==> config.mk <==
export PLATFORM = asap7
export DESIGN_NAME = uart_tx_queue
export DESIGN_NICKNAME = d
export VERILOG_FILES = /design/src/rtl/uart_pkg.sv /design/src/rtl/byte_fifo.sv /design/src/rtl/uart_tx_queue.sv
export SDC_FILE = /design/constraint.sdc
export NUM_CORES = 1
export LEC_CHECK = 0
export ABC_AREA = 1
export BUFFER_PORTS_ARGS = -buffer_cell BUFx4_ASAP7_75t_R
export CORE_AREA = 0.8 0.8 17 17.2
export CORNER = BC
export DETAILED_ROUTE_END_ITERATION = 6
export DIE_AREA = 0 0 17.8 18
export PLACE_DENSITY = 0.68
export SLEW_MARGIN = 20
export SYNTH_ARGS = -nofsm -noshare
export SYNTH_HDL_FRONTEND = slang
export SYNTH_SLANG_ARGS = --single-unit
==> constraint.sdc <==
# times in ps, capacitances in fF
create_clock -name clk -period 420 [get_ports clk]
set_input_delay 0 -clock clk [delete_from_list [all_inputs] [get_ports clk]]
set_output_delay 0 -clock clk [all_outputs]
set_load 0.5 [all_outputs]
==> src/rtl/uart_pkg.sv <==
// uart_pkg: Uart register map, status/control encodings and drain FSM states.
package uart_pkg;
  localparam logic [1:0] REG_TXDATA = 2'b00;
  localparam logic [1:0] REG_RXDATA = 2'b01;
  localparam logic [1:0] REG_CTRL = 2'b10;
  localparam logic [1:0] REG_STATUS = 2'b11;
  localparam int STAT_TX_BUSY = 0;
  localparam int STAT_RX_VALID = 1;
  localparam logic [7:0] CTRL_START = 8'h01;
  typedef enum logic [2:0] {S_IDLE, S_POLL, S_LOAD, S_START, S_GUARD} drain_state_t;
endpackage

==> src/rtl/byte_fifo.sv <==
// byte_fifo: circular DEPTH x 8 byte store with push/pop, occupancy count and drop flag.
module byte_fifo #(
  parameter int DEPTH = 16,
  parameter int AW = $clog2(DEPTH)
) (
  input  logic          clk,
  input  logic          reset,
  input  logic          i_push,
  input  logic [7:0]    i_data,
  input  logic          i_pop,
  output logic [7:0]    o_data,
  output logic          o_full,
  output logic          o_empty,
  output logic [AW:0]   o_count,
  output logic          o_drop
);
  logic [7:0] r_mem [DEPTH];
  logic [AW-1:0] r_wp, r_rp;
  logic [AW:0] r_count;
  logic w_push, w_pop;
  assign o_full = r_count == (AW+1)'(DEPTH);
  assign o_empty = r_count == '0;
  assign o_count = r_count;
  assign o_data = r_mem[r_rp];
  // Full is judged on the pre-edge count, so a same-cycle pop never frees a slot.
  assign w_push = i_push && !o_full;
  assign w_pop = i_pop && !o_empty;
  assign o_drop = i_push && o_full;
  always_ff @(posedge clk or posedge reset)
    if (reset) begin
      r_wp <= '0;
      r_rp <= '0;
      r_count <= '0;
    end else begin
      r_wp <= w_push ? r_wp + 1'b1 : r_wp;
      r_rp <= w_pop ? r_rp + 1'b1 : r_rp;
      r_count <= r_count + (AW+1)'(w_push) - (AW+1)'(w_pop);
    end
  always_ff @(posedge clk)
    if (w_push) r_mem[r_wp] <= i_data;
endmodule

==> src/rtl/uart_tx_queue.sv <==
// uart_tx_queue: CPU byte queue drained into the Uart via poll-status / write-data / start.
module uart_tx_queue
  import uart_pkg::*;
#(
  parameter int DEPTH = 16,
  parameter int AW = $clog2(DEPTH)
) (
  input  logic          clk,
  input  logic          reset,
  input  logic          i_push_valid,
  input  logic [7:0]    i_push_data,
  input  logic          i_clear_overflow,
  output logic          o_full,
  output logic          o_empty,
  output logic [AW:0]   o_count,
  output logic          o_overflow,
  output logic          o_uart_write_enable,
  output logic          o_uart_read_enable,
  output logic [1:0]    o_uart_reg_select,
  output logic [7:0]    o_uart_write_data,
  input  logic [7:0]    i_uart_data
);
  drain_state_t r_state;
  logic r_overflow;
  logic [7:0] w_head;
  logic w_drop, w_busy, w_unused;
  assign w_busy = i_uart_data[STAT_TX_BUSY];
  assign w_unused = ^{i_uart_data[7:2], i_uart_data[STAT_RX_VALID]};
  byte_fifo #(.DEPTH(DEPTH), .AW(AW)) u_fifo (
    .clk(clk),
    .reset(reset),
    .i_push(i_push_valid),
    .i_data(i_push_data),
    .i_pop(r_state == S_LOAD),
    .o_data(w_head),
    .o_full(o_full),
    .o_empty(o_empty),
    .o_count(o_count),
    .o_drop(w_drop)
  );
  assign o_overflow = r_overflow;
  always_ff @(posedge clk or posedge reset)
    if (reset) begin
      r_state <= S_IDLE;
      r_overflow <= 1'b0;
    end else begin
      r_overflow <= w_drop ? 1'b1 : i_clear_overflow ? 1'b0 : r_overflow;
      case (r_state)
        S_IDLE:  r_state <= o_empty ? S_IDLE : S_POLL;
        S_POLL:  r_state <= w_busy ? S_POLL : S_LOAD;
        S_LOAD:  r_state <= S_START;
        S_START: r_state <= S_GUARD;
        S_GUARD: r_state <= o_empty ? S_IDLE : S_POLL;
        default: r_state <= S_IDLE;
      endcase
    end
  always_comb begin
    o_uart_read_enable = r_state == S_POLL;
    o_uart_write_enable = r_state == S_LOAD || r_state == S_START;
    o_uart_reg_select = r_state == S_POLL ? REG_STATUS : r_state == S_START ? REG_CTRL : REG_TXDATA;
    o_uart_write_data = r_state == S_LOAD ? w_head : r_state == S_START ? CTRL_START : 8'h00;
  end
endmodule
==> asap7_excerpts/config.mk <==
# Some lines of asap7/config.mk
# A value set with ?= is a default, which the design's own settings replace.
export DONT_USE_CELLS          = *x1p*_ASAP7* *xp*_ASAP7*
export DONT_USE_CELLS          += SDF* ICG*
export IO_PLACER_H             ?= M4
export IO_PLACER_V             ?= M5
export PLACE_DENSITY ?= 0.60
export MIN_ROUTING_LAYER       ?= M2
export MIN_CLK_ROUTING_LAYER   ?= M4
export MAX_ROUTING_LAYER       ?= M7
==> asap7_excerpts/tech.lef <==
# Some lines of asap7/lef/asap7_tech_1x_201209.lef
LAYER M2
  TYPE ROUTING ;
  DIRECTION HORIZONTAL ;
  WIDTH 0.018 ;
  PITCH 0.045 0.036 ;
END M2
LAYER M3
  TYPE ROUTING ;
  DIRECTION VERTICAL ;
  PITCH 0.036 ;
  WIDTH 0.018 ;
END M3
LAYER M4
  TYPE ROUTING ;
  DIRECTION HORIZONTAL ;
  PITCH 0.048 ;
  WIDTH 0.024 ;
END M4
LAYER M5
  TYPE ROUTING ;
  DIRECTION VERTICAL ;
  PITCH 0.048 ;
  WIDTH 0.024 ;
END M5
LAYER M6
  TYPE ROUTING ;
  DIRECTION HORIZONTAL ;
  PITCH 0.064 ;
  WIDTH 0.032 ;
END M6
LAYER M7
  TYPE ROUTING ;
  DIRECTION VERTICAL ;
  PITCH 0.064 ;
  WIDTH 0.032 ;
  TYPE ROUTING ;
  DIRECTION VERTICAL ;
END M7
# Some lines of asap7/lef/asap7sc7p5t_28_R_1x_220121a.lef
SITE asap7sc7p5t
  CLASS CORE ;
  SIZE 0.054 BY 0.270 ;
END asap7sc7p5t
==> asap7_excerpts/setRC.tcl <==
# Some lines of asap7/setRC.tcl
# Resistance in kohm and capacitance in fF, per um of wire. Final timing uses extracted values instead.
set_layer_rc -layer M2 -resistance 4.62311E-02 -capacitance 1.84542E-01
set_layer_rc -layer M3 -resistance 3.63251E-02 -capacitance 1.53955E-01
set_layer_rc -layer M4 -resistance 2.03083E-02 -capacitance 1.89434E-01
set_layer_rc -layer M5 -resistance 1.93005E-02 -capacitance 1.71593E-01
set_layer_rc -layer M6 -resistance 1.18619E-02 -capacitance 1.76146E-01
set_layer_rc -layer M7 -resistance 1.25311E-02 -capacitance 1.47030E-01
set_wire_rc -signal -resistance 3.23151E-02 -capacitance 1.73323E-01
set_wire_rc -clock -resistance 5.13971E-02 -capacitance 1.44549E-01
==> asap7_excerpts/cells.lib <==
/* Parts of the Liberty data used for synthesis and timing (excerpt, values as in the source). It
   holds, for a selection of cell families, the type with the most total area after synthesis of the
   first run. It also covers part of the worst setup path after synthesis of the first run. Delay
   tables are given for some arcs of that path. All files have the units and conditions of the
   first. Other cells, attributes and tables are omitted. */
/* asap7/lib/NLDM/asap7sc7p5t_AO_RVT_FF_nldm_211120.lib.gz */
library (asap7sc7p5t_AO_RVT_FF_nldm_211120) {
  delay_model : table_lookup;
  capacitive_load_unit (1,ff);
  leakage_power_unit : "1pW";
  time_unit : "1ps";
  voltage_unit : "1V";
  nom_temperature : 0;
  nom_voltage : 0.77;
  operating_conditions (PVT_0P77V_0C) {
    process : 1;
    temperature : 0;
    voltage : 0.77;
  }
  lu_table_template (delay_template_7x7_x1) {
    variable_1 : input_net_transition;
    variable_2 : total_output_net_capacitance;
  }
  cell (AOI21x1_ASAP7_75t_R) {
    area : 0.11664;
    pin (Y) {
      direction : output;
      function : "(!A1 * !B) + (!A2 * !B)";
      timing () {
        related_pin : "A2";
        timing_sense : negative_unate;
        timing_type : combinational;
        cell_rise (delay_template_7x7_x1) {
          index_1 ("5, 10, 20, 40, 80, 160, 320");
          index_2 ("0.36, 0.72, 1.44, 2.88, 5.76, 11.52, 23.04");
          values ( \
            "6.61904, 7.57595, 9.43794, 13.1391, 20.4504, 35.0378, 64.2007", \
            "7.76555, 8.77546, 10.6628, 14.3608, 21.6687, 36.3202, 65.4578", \
            "9.39493, 10.5845, 12.7651, 16.7629, 24.143, 38.7732, 67.8957", \
            "11.7534, 13.1869, 15.8286, 20.4805, 28.7235, 43.594, 72.5818", \
            "15.2158, 17.0023, 20.3459, 26.1667, 36.0269, 52.7429, 82.5106", \
            "20.6427, 22.9044, 27.1395, 34.3163, 46.5634, 66.3428, 100.886", \
            "29.273, 32.1719, 37.6842, 47.0505, 62.379, 87.3435, 128.041" \
          );
        }
      }
    }
    pin (A1) {
      direction : input;
      capacitance : 1.23979;
    }
    pin (A2) {
      direction : input;
      capacitance : 1.08977;
    }
    pin (B) {
      direction : input;
      capacitance : 1.24162;
    }
  }
}
/* asap7/lib/NLDM/asap7sc7p5t_OA_RVT_FF_nldm_211120.lib.gz */
library (asap7sc7p5t_OA_RVT_FF_nldm_211120) {
  cell (OA21x2_ASAP7_75t_R) {
    area : 0.10206;
    leakage_power () {
      value : 118.393;
    }
    pin (Y) {
      direction : output;
      function : "(A1 * B) + (A2 * B)";
    }
    pin (A1) {
      direction : input;
      capacitance : 0.618357;
    }
    pin (A2) {
      direction : input;
      capacitance : 0.64849;
    }
    pin (B) {
      direction : input;
      capacitance : 0.636321;
    }
  }
}
/* asap7/lib/NLDM/asap7sc7p5t_SIMPLE_RVT_FF_nldm_211120.lib.gz */
library (asap7sc7p5t_SIMPLE_RVT_FF_nldm_250407) {
  cell (NAND2x1_ASAP7_75t_R) {
    area : 0.08748;
    cell_leakage_power : 73.0228;
    leakage_power () {
      value : 73.0228;
    }
    pin (Y) {
      direction : output;
      function : "(!A) + (!B)";
    }
    pin (A) {
      direction : input;
      capacitance : 1.07898;
    }
    pin (B) {
      direction : input;
      capacitance : 1.08055;
    }
  }
}
/* asap7/lib/NLDM/asap7sc7p5t_SEQ_RVT_FF_nldm_220123.lib */
library (asap7sc7p5t_SEQ_RVT_FF_nldm_220123) {
  lu_table_template (delay_template_7x7) {
    variable_1 : input_net_transition;
    variable_2 : total_output_net_capacitance;
  }
  cell (DFFASRHQNx1_ASAP7_75t_R) {
    area : 0.37908;
    pin (QN) {
      direction : output;
      function : "IQN";
      timing () {
        related_pin : "CLK";
        timing_sense : non_unate;
        timing_type : rising_edge;
        cell_fall (delay_template_7x7) {
          index_1 ("5, 10, 20, 40, 80, 160, 320");
          index_2 ("0.72, 1.44, 2.88, 5.76, 11.52, 23.04, 46.08");
          values ( \
            "36.5224, 40.4407, 46.7566, 56.3899, 71.9257, 99.6584, 153.253", \
            "38.0546, 41.9779, 48.2945, 57.9249, 73.4601, 101.169, 154.744", \
            "40.8568, 44.7739, 51.0991, 60.73, 76.2625, 103.966, 157.508", \
            "45.0069, 48.9207, 55.2367, 64.8754, 80.4174, 108.155, 161.747", \
            "50.5199, 54.4289, 60.7485, 70.3828, 85.9414, 113.695, 167.257", \
            "57.7569, 61.6462, 67.9493, 77.5765, 93.1119, 120.851, 174.49", \
            "66.8251, 70.6945, 76.9778, 86.5942, 102.135, 129.85, 183.41" \
          );
        }
      }
    }
    pin (CLK) {
      direction : input;
      capacitance : 0.503152;
    }
    pin (D) {
      direction : input;
      capacitance : 0.623429;
    }
    pin (RESETN) {
      direction : input;
      capacitance : 0.802909;
    }
    pin (SETN) {
      direction : input;
      capacitance : 1.16446;
    }
    ff (IQN,IQNN) {
      clear : "!SETN";
      clocked_on : "CLK";
      next_state : "!D";
      preset : "!RESETN";
    }
  }
  cell (DFFHQNx1_ASAP7_75t_R) {
    area : 0.2916;
    leakage_power () {
      value : 150.698;
    }
    pin (QN) {
      direction : output;
      function : "IQN";
    }
    pin (CLK) {
      direction : input;
      capacitance : 0.52201;
    }
    pin (D) {
      direction : input;
      capacitance : 0.62135;
    }
    ff (IQN,IQNN) {
      clocked_on : "CLK";
      next_state : "!D";
    }
  }
}
# After elaboration in Yosys (flattened, before gate mapping)
# Memories as Yosys holds them, arrays and structs flattened.
# Index checks and enable logic that the tools add are counted.
# classes
n_addsub	4
mul	0
div_mod_pow	0
magnitude_cmp	0
n_eq_ne	5
shifts	0
muxes	11
n_bitwise	0
reduce_logical	10
# ops
cell	n
one-hot mux 3 bit (4 select lines)	1
adder 4 x 1 -> 4 bit, second input constant	2
two-way mux 8 bit	1
equality test 3 x 2 -> 1 bit, second input constant	2
two-way mux 1 bit	6
two-way mux 2 bit	3
adder 5 x 1 -> 5 bit	1
equality test 5 bit, second input constant	1
logical NOT 5 bit	1
subtractor 5 x 1 -> 5 bit	1
equality test 3 x 1 -> 1 bit, second input constant	1
equality test 3 bit, second input constant	1
logical AND 1 bit	3
logical NOT 3 bit	1
logical NOT 1 bit	2
nonzero test 2 bit	1
OR reduction 2 bit	1
logical OR 1 bit	1
# totals
ff_bits	17
latch_bits	0
mem_bits_rw	128
romBits	0
input_bits	20
memories	1
# memory_table
memory	words	width	read_ports	rd_clocked_by_memory_dff	wr	line_no	source
u_fifo.r_mem	16	8	1	0	1	byte_fifo.sv:17	logic [7:0] r_mem [DEPTH];

# Depth between registers and ports, before layout
# Gate-level depths: netlist of the first run.
# depth
depth_word	5
ltp_mapped	10
depth_no_buf	10

# Cells and area by module
# A second synthesis of the first run with hierarchy kept.
# hier_totals
cells_unflattened	1051
hier_area_um2	127.619
# modules_own_cells
module	instances	cells_each	area_per_inst_um2
byte_fifo	1	1016	123.580
uart_tx_queue	1	35	4.039

# Worst setup path after synthesis of the first run
# Ideal clock, no wire load.
# synth_path
path_type	register to register
start	register u_fifo.r_count[0], in the netlist u_fifo.o_count[0]
end	register u_fifo.r_count[4], in the netlist u_fifo.o_count[4]
setup_ps	14.7
arrival_ps	237.1
required_ps	405.3
setup_slack_ps	168.2
stages_incl_launch_ff	11
synth_period_minus_slack_ps	251.8
path_cell_list	DFFASRHQNx1 NAND2x2 NOR2x2 AOI21x1 INVx1 AOI21x1 INVx1 FAx1 OR2x2 AO22x1 XOR2x2
# synth_between
elab_chain_cells	5
elab_cells_between_ends	8
classes_between	2 x add/sub; 1 x eq/ne; 5 x reduce/logical
# synth_rtl
item	line_no	source
start, declared	byte_fifo.sv:19	logic [AW:0] r_count;
start signal, assigned	byte_fifo.sv:37	r_count <= r_count + (AW+1)'(w_push) - (AW+1)'(w_pop);
equality test 5 bit	byte_fifo.sv:21	assign o_full = r_count == (AW+1)'(DEPTH);
logical NOT 1 bit	byte_fifo.sv:26	assign w_push = i_push && !o_full;
logical AND 1 bit	byte_fifo.sv:26	
adder 5 x 1 -> 5 bit	byte_fifo.sv:37	
subtractor 5 x 1 -> 5 bit (*)	byte_fifo.sv:37	
# Every way passes the cells marked *; elsewhere a longest branch is shown, timed or not.
# A chain may end at the register's enable or synchronous reset.

# Worst setup path in the final report of the first run
# layout_path
start	register u_fifo.r_rp[0]
end	output port o_uart_write_data[6]
# layout_between
elab_chain_cells	2
# layout_rtl
item	line_no	source
start, declared	byte_fifo.sv:18	logic [AW-1:0] r_wp, r_rp;
start signal, assigned	byte_fifo.sv:36	r_rp <= w_pop ? r_rp + 1'b1 : r_rp;
memory read (16 x 8 bit)	-	
two-way mux 8 bit	uart_tx_queue.sv:61	o_uart_write_data = r_state == S_LOAD ? w_head : r_state == S_START ? CTRL_START : 8'h00;
end, declared	uart_tx_queue.sv:20	output logic [7:0] o_uart_write_data,
# Every way passes these cells.

# Use of the excerpt's cells after synthesis of the first run
# synth_cells_by_type
cell	n	total_area_um2
DFFHQNx1	128	37.325
OA21x2	140	14.288
NAND2x1	149	13.035
DFFASRHQNx1	17	6.444
AOI21x1	41	4.782
types not in the excerpt (25)	274	26.886
total	749	102.760

# Slew, load and delay along the worst setup path after synthesis of the first run
# Ideal clock, no wire load.
# synth_launch
path_type	register to register
launch_clk_at_ps	0.0
# synth_arcs
cell	pins	edges	in_slew_ps	fanout	output_load_fF	arc_delay_ps	out_arrival_ps
DFFASRHQNx1	CLK -> QN	rise -> fall	0.0	3	3.77	48.2	48.2
NAND2x2	A -> Y	fall -> rise	31.0	3	4.26	19.6	67.8
NOR2x2	B -> Y	rise -> fall	22.9	5	4.12	13.9	81.7
AOI21x1	A2 -> Y	fall -> rise	17.6	7	7.01	26.7	108.4
INVx1	A -> Y	rise -> fall	45.8	2	1.84	15.2	123.6
AOI21x1	B -> Y	fall -> rise	19.0	3	2.96	17.8	141.4
INVx1	A -> Y	rise -> fall	24.3	1	1.65	11.4	152.8
FAx1	CI -> CON	fall -> rise	13.9	2	1.64	21.1	173.9
OR2x2	A -> Y	rise -> rise	40.1	2	1.52	23.2	197.1
AO22x1	B1 -> Y	rise -> rise	9.1	1	0.92	16.5	213.5
XOR2x2	A -> Y	rise -> rise	10.3	1	0.62	23.6	237.1
# synth_capture
arrival_ps	237.1
required_ps	405.3
setup_slack_ps	168.2

==> results of run 1 <==
registers in the layout (all words and copies together), names as in the netlist:
signal	count
r_state	3
u_fifo.r_mem	128
o_overflow	1
u_fifo.r_rp	4
u_fifo.r_wp	4
u_fifo.o_count	5
path summary, 6_finish.rpt:
check,startpoint,end,slack (ps),depth (start not counted)
min in group asynchronous,reset,u_fifo.r_rp[0]$_DFFE_PP0P_,2,6
max reg2reg,r_state[1]$_DFF_PP0_,u_fifo.o_count[4]$_DFF_PP0_,149,11
min,i_push_data[7],u_fifo.r_mem[8][7]$_DFFE_PP_,0.8,4
max,u_fifo.r_rp[0]$_DFFE_PP0P_,o_uart_write_data[6],85,7
max in group asynchronous,reset,o_overflow$_DFFE_PP0P_,401,6
min reg2reg,u_fifo.r_mem[10][1]$_DFFE_PP_,u_fifo.r_mem[10][1]$_DFFE_PP_,44,2
timing repair:
item,4_1_cts,5_1_grt
endpoints found under the hold margin,151,6
setup endpoints to repair,0,0
gates resized for setup,0,0
hold buffers,41,3
power breakdown:
| part | internal [W] | leakage (nW) | switching, W |
|---|---|---|---|
| Sequential | 0.000984 | 20.1 | 0.000205 |
| Clock | 0.000324 | 4.90 | 0.000211 |
| Combinational | 0.000801 | 41.3 | 0.000702 |
logic make-up after synthesis:
family | after synthesis
other cells | 1
flops | 145
xor+xnor | 10
simple gates | 208
compound gates | 306
fa+ha+maj | 1
buf+inv | 78
layout make-up:
cell class | count | area (um^2)
flip-flops and latches | 145 | 43.8
repair buffers | 81 | 6.91
clock buffers | 24 | 4.77
well taps | 120 | 3.50
clock inverters | 6 | 0.510
multi-input cells | 525 | 52.8
fillers | 1269 | 147
inverters | 26 | 1.17
tie cells | 17 | 0.744
layer usage:
layer	up-vias	GRT usage (%)	share of wire (%)	wire length (um)
M1	2615	-	-	-
M2	3774	17.7	42	833
M3	209	15.8	51	998
M4	25	2.00	5.8	115
M5	0	1.43	1.0	20
M6	0	0	0	0
M7	-	0	0	0
worst reg2reg max path, stage delays in order, from the launching register on:
cell	delay [ps]
DFFASRHQNx1	49
INVx1	16
NAND3x1	8
BUFx3	25
AOI21x1	28
NAND2x1	14
AOI21x1	17
INVx1	12
FAx1	22
OR2x2	24
AO22x1	17
XOR2x2	24
per-stage QoR:
step	total power [W]	instances	hold slack (ps)	setup slack (ps)	instance area, um^2
after global placement	0.00267	870	22.9	152	106
after global routing	0.00333	944	0.0693	96.6	114
after floorplan	0.00253	765	5.45	168	103
final	0.00323	944	0.767	85.4	114
after CTS	0.00323	941	0.0428	109	114
after detailed placement	0.00268	870	23.5	151	106
cells in the mapped netlist, drive strengths merged, types with 2 or more instances:
| cell | count |
|---|---|
| AND2 | 18 |
| AND3 | 7 |
| AO21 | 99 |
| AO221 | 3 |
| AOI21 | 41 |
| BUF | 52 |
| DFFASRHQN | 17 |
| DFFHQN | 128 |
| INV | 26 |
| NAND2 | 167 |
| NAND3 | 2 |
| NOR2 | 12 |
| OA21 | 140 |
| OA22 | 2 |
| OAI21 | 17 |
| XOR2 | 10 |
==> results.md, run 1 <==
* Fin util at a little over two fifths
* Crit end category: primary output
* CTS tree: done
* Largest net degree at the start of global routing at 67
* FFs w/ async S/R, synth at between 10% and 20%
* Most frequent cells in the layout: NAND2x1 (149), OA21x2 (140), DFFHQNx1 (128)
* Vias at about 6600
* Yosys reg bits at around 150
* Critical Path Fanout Max at 66
* Post-synth top flop: DFFHQNx1
* Final HPWL from detailed placement at around 1200 um
* Dominant cells by area after synthesis: DFFHQNx1 (36%), OA21x2 (14%), NAND2x1 (13%), AO21x1 (8.4%), DFFASRHQNx1 (6.3%)
* First-pass GRT wire length at 3100 um
* DR DRC count at 0
* Htree depth at 4
* Area grow syn2layout at 11.1%
* Port Buffers at 32
* Crit path launch type: register
* RSZ-0062 raised after global routing: no
* WP data required at about 420 ps
* Most common cell after layout, fill and taps aside: NAND2x1
* WS Path Type: register to primary output
* Worst Skew at ~4.5 ps
* Die Area at 320 um^2
* Die X at around 18 um
* CP max-delay cell: AND2x2
* Crit path top cell by count: AOI21x1
* Sequential fraction of the synthesis area at between 40 and 50%
* Syn Area/Cell at between 0.1 and 0.15 um^2
* Die H at 18 um
* Pwr/cell area at approximately 28000 nW/um^2
* Yosys synthesis warning count at 1
* Post-synth top area cell: DFFHQNx1
* Worst-Margin Slew at roughly 270 ps
* I/O pin total at 40
* Endpoints failing setup at 0
* Nets@finish at 834
* Max-Cap Viols at 0
* GRT Overall Usage at 7.60%
* Clk buf depth at 2
* Share of the synthesized area in the top cell type at 36.3%
* GP Congestion at about 0.54
* Detail Route Antenna Nets at 0
* Cell Area, Synth at around 100 um^2
* Core Area at about 260 um^2
* Antenna diodes at 0
* Post-Syn Instances at 749
* Critical Path AT at ~330 ps
* Post-synthesis adder-cell area fraction at 0.199%
* Post-CTS Setup Inserts at 0
* Remaining Overflow, GRT at 0
* Tcrit/Tclk final at ~80%
* Fin. max-slew vios at 0
* Final hold vios at 0
* Share of layout cells above drive strength 1 at 37.3%
* Cell family with most CP delay: buffers and inverters
* XOR/XNOR share of the synthesized area at about 1.6%
* CP peak stage delay at 51 ps
* WL/cell at about 2.1 um
* Static Leak at about 66 nW
* Final WL at around 2000 um
* Main combinational cell family by area after synthesis: compound AO/OA/AOI/OAI gates
* 1st-pass router iterations at 4
* Distinct cells, synth at 30
* CTS buffer count at 17
* DRT iter0 DRCs at about 110
* Crit-path cells: INVx2 -> AND2x2 -> OA21x2 -> AOI21x1 -> NAND2x1 -> AOI21x1 -> BUFx4
* Initial Utilization at 39.3%
* VDD IR max at 17.6 mV
* Site Rows at 60
* Buf+Inv Stages, Crit Path at 2
* Hold Crit Class: input port to register
* Run status: finished clean
* Complex-gate fraction of the synthesized area at 30.2%
* Period minus WS final at 335 ps
* Clock Latency Late Sink at 63 ps
* Relative slew slack at between 15 and 20%
* Setup TNS Final at 0 ps
* Post-synthesis simple-gate area fraction at between 15 and 20%
* CTS Root Cell: BUFx4
* Clock slew seen by the registers of the worst setup and hold paths at 12 ps
* DR vias/cell at ~7
* Max Freq at between 2000 and 3000 MHz
* Num Clock Sinks at around 150
* Vias in the first global route at approximately 6100
Power figures use the tool's default switching activity.
==> inputs of run 2 (changes only) <==
==> constraint.sdc (replaced) <==
# times in ps, capacitances in fF
create_clock -name clk -period 310 [get_ports clk]
set_input_delay 0 -clock clk [delete_from_list [all_inputs] [get_ports clk]]
set_output_delay 0 -clock clk [all_outputs]
set_load 0.5 [all_outputs]
==> run 2 against run 1 <==
  * The run now ends with negative setup slack unresolved
  * Die area did not move
  * Design area rose by 2.1%
  * Sequential share of layout area fell by 0.80 points
  * First-iteration DRC count rose by 4.4%
  * Hold slack improved by 1.4 ps
  * Register-to-register slack got worse by 110 ps
  * Cell count rose by 1.1%
  * Total power rose by 41%
  * Worst setup slack got worse by 89 ps
  * Non-clock buffer count rose by 8
  * Sequential power rose by 34%
  * Critical path depth did not move
  * Highest routed layer unchanged
==> results.md, run 2 (synthesized netlist as in run 1, its figures left out) <==
* Run status: finished with violations
* Failing checks: negative setup slack
* Max FFs per register at 128
* DRT iter0 DRCs at around 120
* Final HPWL from detailed placement at ~1200 um
* Num Clock Sinks at ~150
* Grt M3 use at 15.6%
* Crit-path cells: BUFx3 -> AND2x2 -> OA22x2 -> NOR2x1 -> OAI21x1 -> AOI21x1 -> BUFx4
* Fin. max-slew vios at 0
* WP data required at 310 ps
* Cells on worst reg2reg path at 10
* Sequential Power Share at 34.9%
* Nets@finish at roughly 840
* Vias in the first global route at ~6100
* DR vias/cell at around 7.0
* R2R Path Start: r_state[1]$_DFF_PP0_
* Routed wl M3 at roughly 970 um
* Die Area at 320 um^2
* Worst hold slack at between 2 and 2.5 ps
* RSZ-0062 raised after global routing: no
* Die H at approximately 18 um
* Relative slew slack at 39.8%
* Biggest register: u_fifo.r_mem
* Setup TNS Final at -7.81 ps
* CP startpoint: u_fifo.r_rp[0]$_DFFE_PP0P_
* Antenna diodes at 0
* 1st-pass router iterations at 3
* Remaining Overflow, GRT at 0
* Clock slew seen by the registers of the worst setup and hold paths at approximately 13 ps
* Initial Utilization at between 30% and 40%
* Share of layout cells above drive strength 1 at 38.0%
* CP max-delay cell: DFFASRHQNx1
* Final hold vios at 0
* Hold Crit Class: input port to asynchronous set/reset pin
* Period minus WS final at between 300 and 400 ps
* Worst Skew at 3.42 ps
* Site Rows at 60
* Critical Path AT at 314 ps
* Crit path launch type: register
* GRT Overall Usage at approximately 8%
* Port Buffers at 32
* Area grow syn2layout at 13.5%
* WS Path Type: register to primary output
* CP peak stage delay at ~46 ps
* Sw Pwr at 0.00155 W
* Cell family with most CP delay: buffers and inverters
* Placed Cells at approximately 870
* CTS buffer count at 17
* VDD IR max at between 15 and 20 mV
* GP Congestion at roughly 0.54
* Clk buf depth at 2
* GR Util M4 at around 1.5%
* Gr busiest metal: M2
* CTS tree: done
* Post-Layout Cell Count at roughly 950
* Endpoints failing setup at 2
* Post-cts resize count at 0
* Total power at ~0.0046 W
* CTS Root Cell: BUFx4
* Max-Cap Viols at 0
* Buf+Inv Stages, Crit Path at 2
* Final WL at 1990 um
* Core Area at ~260 um^2
* Most common cell after layout, fill and taps aside: NAND2x1
* Sw frac at between 30% and 40%
* Most frequent cells in the layout: NAND2x1 (149), OA21x2 (140), DFFHQNx1 (128)
* Worst r2r dst: u_fifo.o_count[4]$_DFF_PP0_
* Tcrit/Tclk final at 101%
* Detail Route Antenna Nets at 0
* R2r setup slk at 44 ps
* Internal Pwr Total at 0.00301 W
* Pwr/cell area at about 39000 nW/um^2
* WL/cell at roughly 2.1 um
* DRT M2 WL at 871 um
* Vias at between 6000 and 7000
* DR DRC count at 0
* Critical Path Fanout Max at between 60 and 70
* Max Freq at between 3000 and 4000 MHz
* Worst-Margin Slew at 192 ps
* I/O pin total at 40
* Clock Latency Late Sink at around 61 ps
* Htree depth at 4
* First-pass GRT wire length at approximately 3200 um
* Combinational fraction of design power at 45.4%
* Largest net degree at the start of global routing at 65
* Static Leak at about 69 nW
* Routed length on M4 at 115 um
* M2 usage at a little under a fifth
* Clock power frac at 19.7%
* DP Worst Slack at just under 50 ps
* Die X at roughly 18 um
* Final worst slack at -3.96 ps
* Crit end category: primary output
==> run 2: cell count changes in the layout (fill, tap and decap cells not counted), sizes merged <==
cell,before,now
INV,32,33
BUF,105,113
CKINVDC,0,1
==> run 2: timing repair <==
| item | CTS | global route |
|---|---|---|
| hold endpoints to repair | 153 | 11 |
| setup buffers | 0 | 0 |
| hold buffers | 46 | 2 |
==> run 2: how the worst max path moves through the flow <==
stage / endpoint / slack [ps] / depth (start not counted)
2_1_floorplan: u_fifo.o_count[4]$_DFF_PP0_ / 58 / 10
3_3_place_gp: u_fifo.o_count[4]$_DFF_PP0_ / 54 / 10
3_5_place_dp: u_fifo.o_count[4]$_DFF_PP0_ / 49 / 10
4_1_cts: o_uart_write_data[5] / 22 / 7
5_1_grt: o_uart_write_data[6] / 10 / 7
6_report: o_uart_write_data[3] / -4 / 7
==> run 2: power groups by stage <==
stage | Sequential (W) | Combinational [W] | Clock [W]
after floorplan | 0.00159 | 0.00184 | 0
after global placement | 0.00162 | 0.00202 | 0
after detailed placement | 0.00162 | 0.00203 | 0
after CTS | 0.00159 | 0.00207 | 0.000904
after global routing | 0.00162 | 0.00216 | 0.000927
final | 0.00159 | 0.00207 | 0.000899
==> run 2: final cells by class <==
cell class	count	area, um^2
clock buffer	24	6.02
clock inverter	8	1.01
fill	1287	145
inverter	26	1.17
multi-input combinational	525	52.8
sequential	145	43.8
tap	120	3.50
tie	17	0.744
timing repair buffer	89	7.61
==> run 2: metrics by stage <==
step                area (um^2)  utilization (%)
floorplan                   103                -
detailed placement          106             40.6
finish                      117             44.6
global placement            106             40.6
global route                117             44.6
CTS                         116             44.5
==> run 2: tightest hold or removal path, delay by kind of cell <==
family                 cells  cell delay (ps)
buffers and inverters      6               86
==> run 2: metal layers <==
metal  share of wire [%]  vias up
M1                     -     2633
M2                    44     3809
M3                    49      229
M4                   5.8       24
M5                   1.6        0
M6                     0        0
M7                     0        -
==> inputs of run 3 (changes only) <==
--- a/config.mk
+++ b/config.mk
@@ -5,12 +5,13 @@
 export SDC_FILE = /design/constraint.sdc
 export NUM_CORES = 1
 export LEC_CHECK = 0
-export ABC_AREA = 1
+export ABC_AREA = 0
 export BUFFER_PORTS_ARGS = -buffer_cell BUFx4_ASAP7_75t_R
-export CORE_AREA = 0.8 0.8 17 17.2
+export CORE_AREA = 0.8 0.8 16.9 17.1
 export CORNER = BC
 export DETAILED_ROUTE_END_ITERATION = 6
-export DIE_AREA = 0 0 17.8 18
+export DIE_AREA = 0 0 17.7 17.9
+export GPL_TIMING_DRIVEN = 0
 export PLACE_DENSITY = 0.68
 export SLEW_MARGIN = 20
 export SYNTH_ARGS = -nofsm -noshare
==> run 3 against run 2 <==
  * The flow now finishes without violations
  * Flip-flop and latch count stayed put
  * Via count is 9.5% higher
  * Clock power is 10% lower
  * Critical path depth is 3 higher
  * Utilization is 1.1 points higher
  * Total power hardly changed
  * Die area is 1.1% lower
==> results.md, run 3 <==
* Port Buffers at 32
* Share of layout cells above drive strength 1 at between 30% and 40%
* Most frequent cells in the layout: AO21x1 (138), DFFHQNx1 (128), NOR2x1 (101)
* CTS Root Cell: BUFx4
* Worst Skew at between 4 and 5 ps
* Endpoints failing setup at 0
* Htree depth at 4
* Area grow syn2layout at 17.0%
* CTS buffer count at 17
* Final worst slack at around 12 ps
* Final WL at around 2400 um
* Die X at between 15 and 20 um
* Largest net degree at the start of global routing at 18
* DR vias/cell at 7.14
* 1st-pass router iterations at 4
* Clk buf depth at 2
* Clock slew seen by the registers of the worst setup and hold paths at 13 ps
* FFs w/ async S/R, synth at roughly an eighth
* Multi-input gate area at around 50 um^2
* Share of the synthesized area in the top cell type at between 30% and 40%
* Synth top cells by count: AO21x1 (138), DFFHQNx1 (128), NOR2x1 (101)
* WS Path Type: register to register
* Dominant cells by area after synthesis: DFFHQNx1 (37%), AO21x1 (12%), NOR2x1 (8.7%), DFFASRHQNx1 (6.4%), OA21x2 (4.9%)
* Static Leak at between 70 and 80 nW
* Most common cell in the netlist: AO21x1
* Distinct cells, synth at 30
* R2r setup slk at roughly 12 ps
* Relative slew slack at 81.7%
* WL/cell at between 2 and 2.5 um
* Initial Utilization at between 30% and 40%
* Syn Area/Cell at 0.131 um^2
* Final HPWL from detailed placement at 1650 um
* Antenna diodes at 0
* Fill count at around 1300
* Nets@finish at about 920
* Storage cell area at 43.8 um^2
* Die H at between 15 and 20 um
* Max-Cap Viols at 0
* Hold Crit Class: input port to register
* Run status: finished clean
* Post-synth top area cell: DFFHQNx1
* Most common cell after layout, fill and taps aside: AO21x1
* Crit path launch type: register
* Critical Path Fanout Max at 7
* Pwr/cell area at approximately 38000 nW/um^2
* Yosys reg bits at around 150
* Die Area at between 300 and 400 um^2
* Cell Area, Synth at between 100 and 150 um^2
* Sequential fraction of the synthesis area at about 43%
* Worst-Margin Slew at 58.6 ps
* Yosys synthesis warning count at 1
* DRT iter0 DRCs at ~140
* I/O pin total at 40
* Max FFs per register at between 100 and 150
* CTS tree: done
* Tcrit/Tclk final at between 90% and 100%
* Site Rows at 60
* Crit end category: register
* Remaining Overflow, GRT at 0
* DP Worst Slack at 12.9 ps
* Num Clock Sinks at 145
* WP data required at around 360 ps
* Max Freq at 3350 MHz
* GP Congestion at about 0.57
* Setup TNS Final at 0 ps
* First-pass GRT wire length at around 3600 um
* Fin util at 45.7%
* Vias in the first global route at 6595
* DR DRC count at 0
* Post-synth top flop: DFFHQNx1
* Period minus WS final at between 200 and 300 ps
* Vias at ~7300
* Post-Syn Instances at 775
* Clock Latency Late Sink at between 60 and 70 ps
* Final hold vios at 0
* GRT Overall Usage at between 9 and 10%
* Post-CTS Setup Inserts at 0
* Fin. max-slew vios at 0
* Critical Path AT at 349 ps
* Core Area at 260 um^2
* RSZ-0062 raised after global routing: no
* VDD IR max at slightly below 10 mV
* Detail Route Antenna Nets at 0
* Biggest register: u_fifo.r_mem
## run 3: where the power goes
part           total, W  switching, W  leakage [nW]  internal, W
Combinational   0.00210      0.000937          45.4      0.00116
Sequential      0.00165      0.000275          21.2      0.00138
Clock          0.000807      0.000309          5.63     0.000498
## run 3: layer usage
metal  share of wire (%)  wire (um)  track usage, %
M7                     0          0               0
M6                     0          0               0
M5                   2.5         59            2.46
M4                   8.4        201            1.92
M3                    49       1160            18.8
M2                    41        970            21.9
## run 3: worst paths after layout
check                      cells after the start                            to                    startpoint
min reg2reg                                    2  u_fifo.r_mem[1][0]$_DFFE_PP_  u_fifo.r_mem[1][0]$_DFFE_PP_
max                                           10   u_fifo.o_count[4]$_DFF_PP0_   u_fifo.o_count[2]$_DFF_PP0_
min                                            6          r_state[0]$_DFF_PP0_                i_uart_data[0]
max reg2reg                                   10   u_fifo.o_count[4]$_DFF_PP0_   u_fifo.o_count[2]$_DFF_PP0_
max in group asynchronous                      7    u_fifo.r_wp[3]$_DFFE_PP0P_                         reset
min in group asynchronous                      7   u_fifo.o_count[2]$_DFF_PP0_                         reset
## run 3: cell families after synthesis
family          share of synthesized area, %
buf+inv                                 7.58
other cells                           0.0432
compound gates                          24.5
fa+ha+maj                              0.201
simple gates                            22.8
flops                                   43.2
xor+xnor                                1.74
## run 3: worst max-delay path, cell delays in order (launching register included)
cell and delay, ps:
DFFASRHQNx1 57, AND4x2 37, NAND2x1 17, NAND2x1 27
XNOR2x2 31, OR2x2 18, FAx1 20, INVx1 13
OR4x1 27, AND2x2 16, XNOR2x2 20
## run 3: through the flow
stage	hold slack [ps]	instances	power [W]	cell area (um^2)
floorplan	3.58	791	0.00340	102
detailed placement	21.8	943	0.00372	109
CTS	0.00889	1026	0.00455	119
finish	1.29	1027	0.00456	119
global route	0.156	1027	0.00469	119
global placement	21.8	943	0.00370	109
## run 3: area by class of cell
class | count | share of cell area (%)
multi-input combinational | 516 | 42.0
sequential | 145 | 36.9
timing repair buffer | 84 | 5.95
buffer | 65 | 4.70
clock buffer | 25 | 4.50
tap | 120 | 2.95
inverter | 48 | 1.78
tie | 17 | 0.627
clock inverter | 7 | 0.565
## run 3: repair_timing
item / in CTS / in global routing
endpoints found under the hold margin: 149 / 1
resized for setup: 0 / 0
hold buffers: 51 / 1
endpoints found under the setup margin: 0 / 0
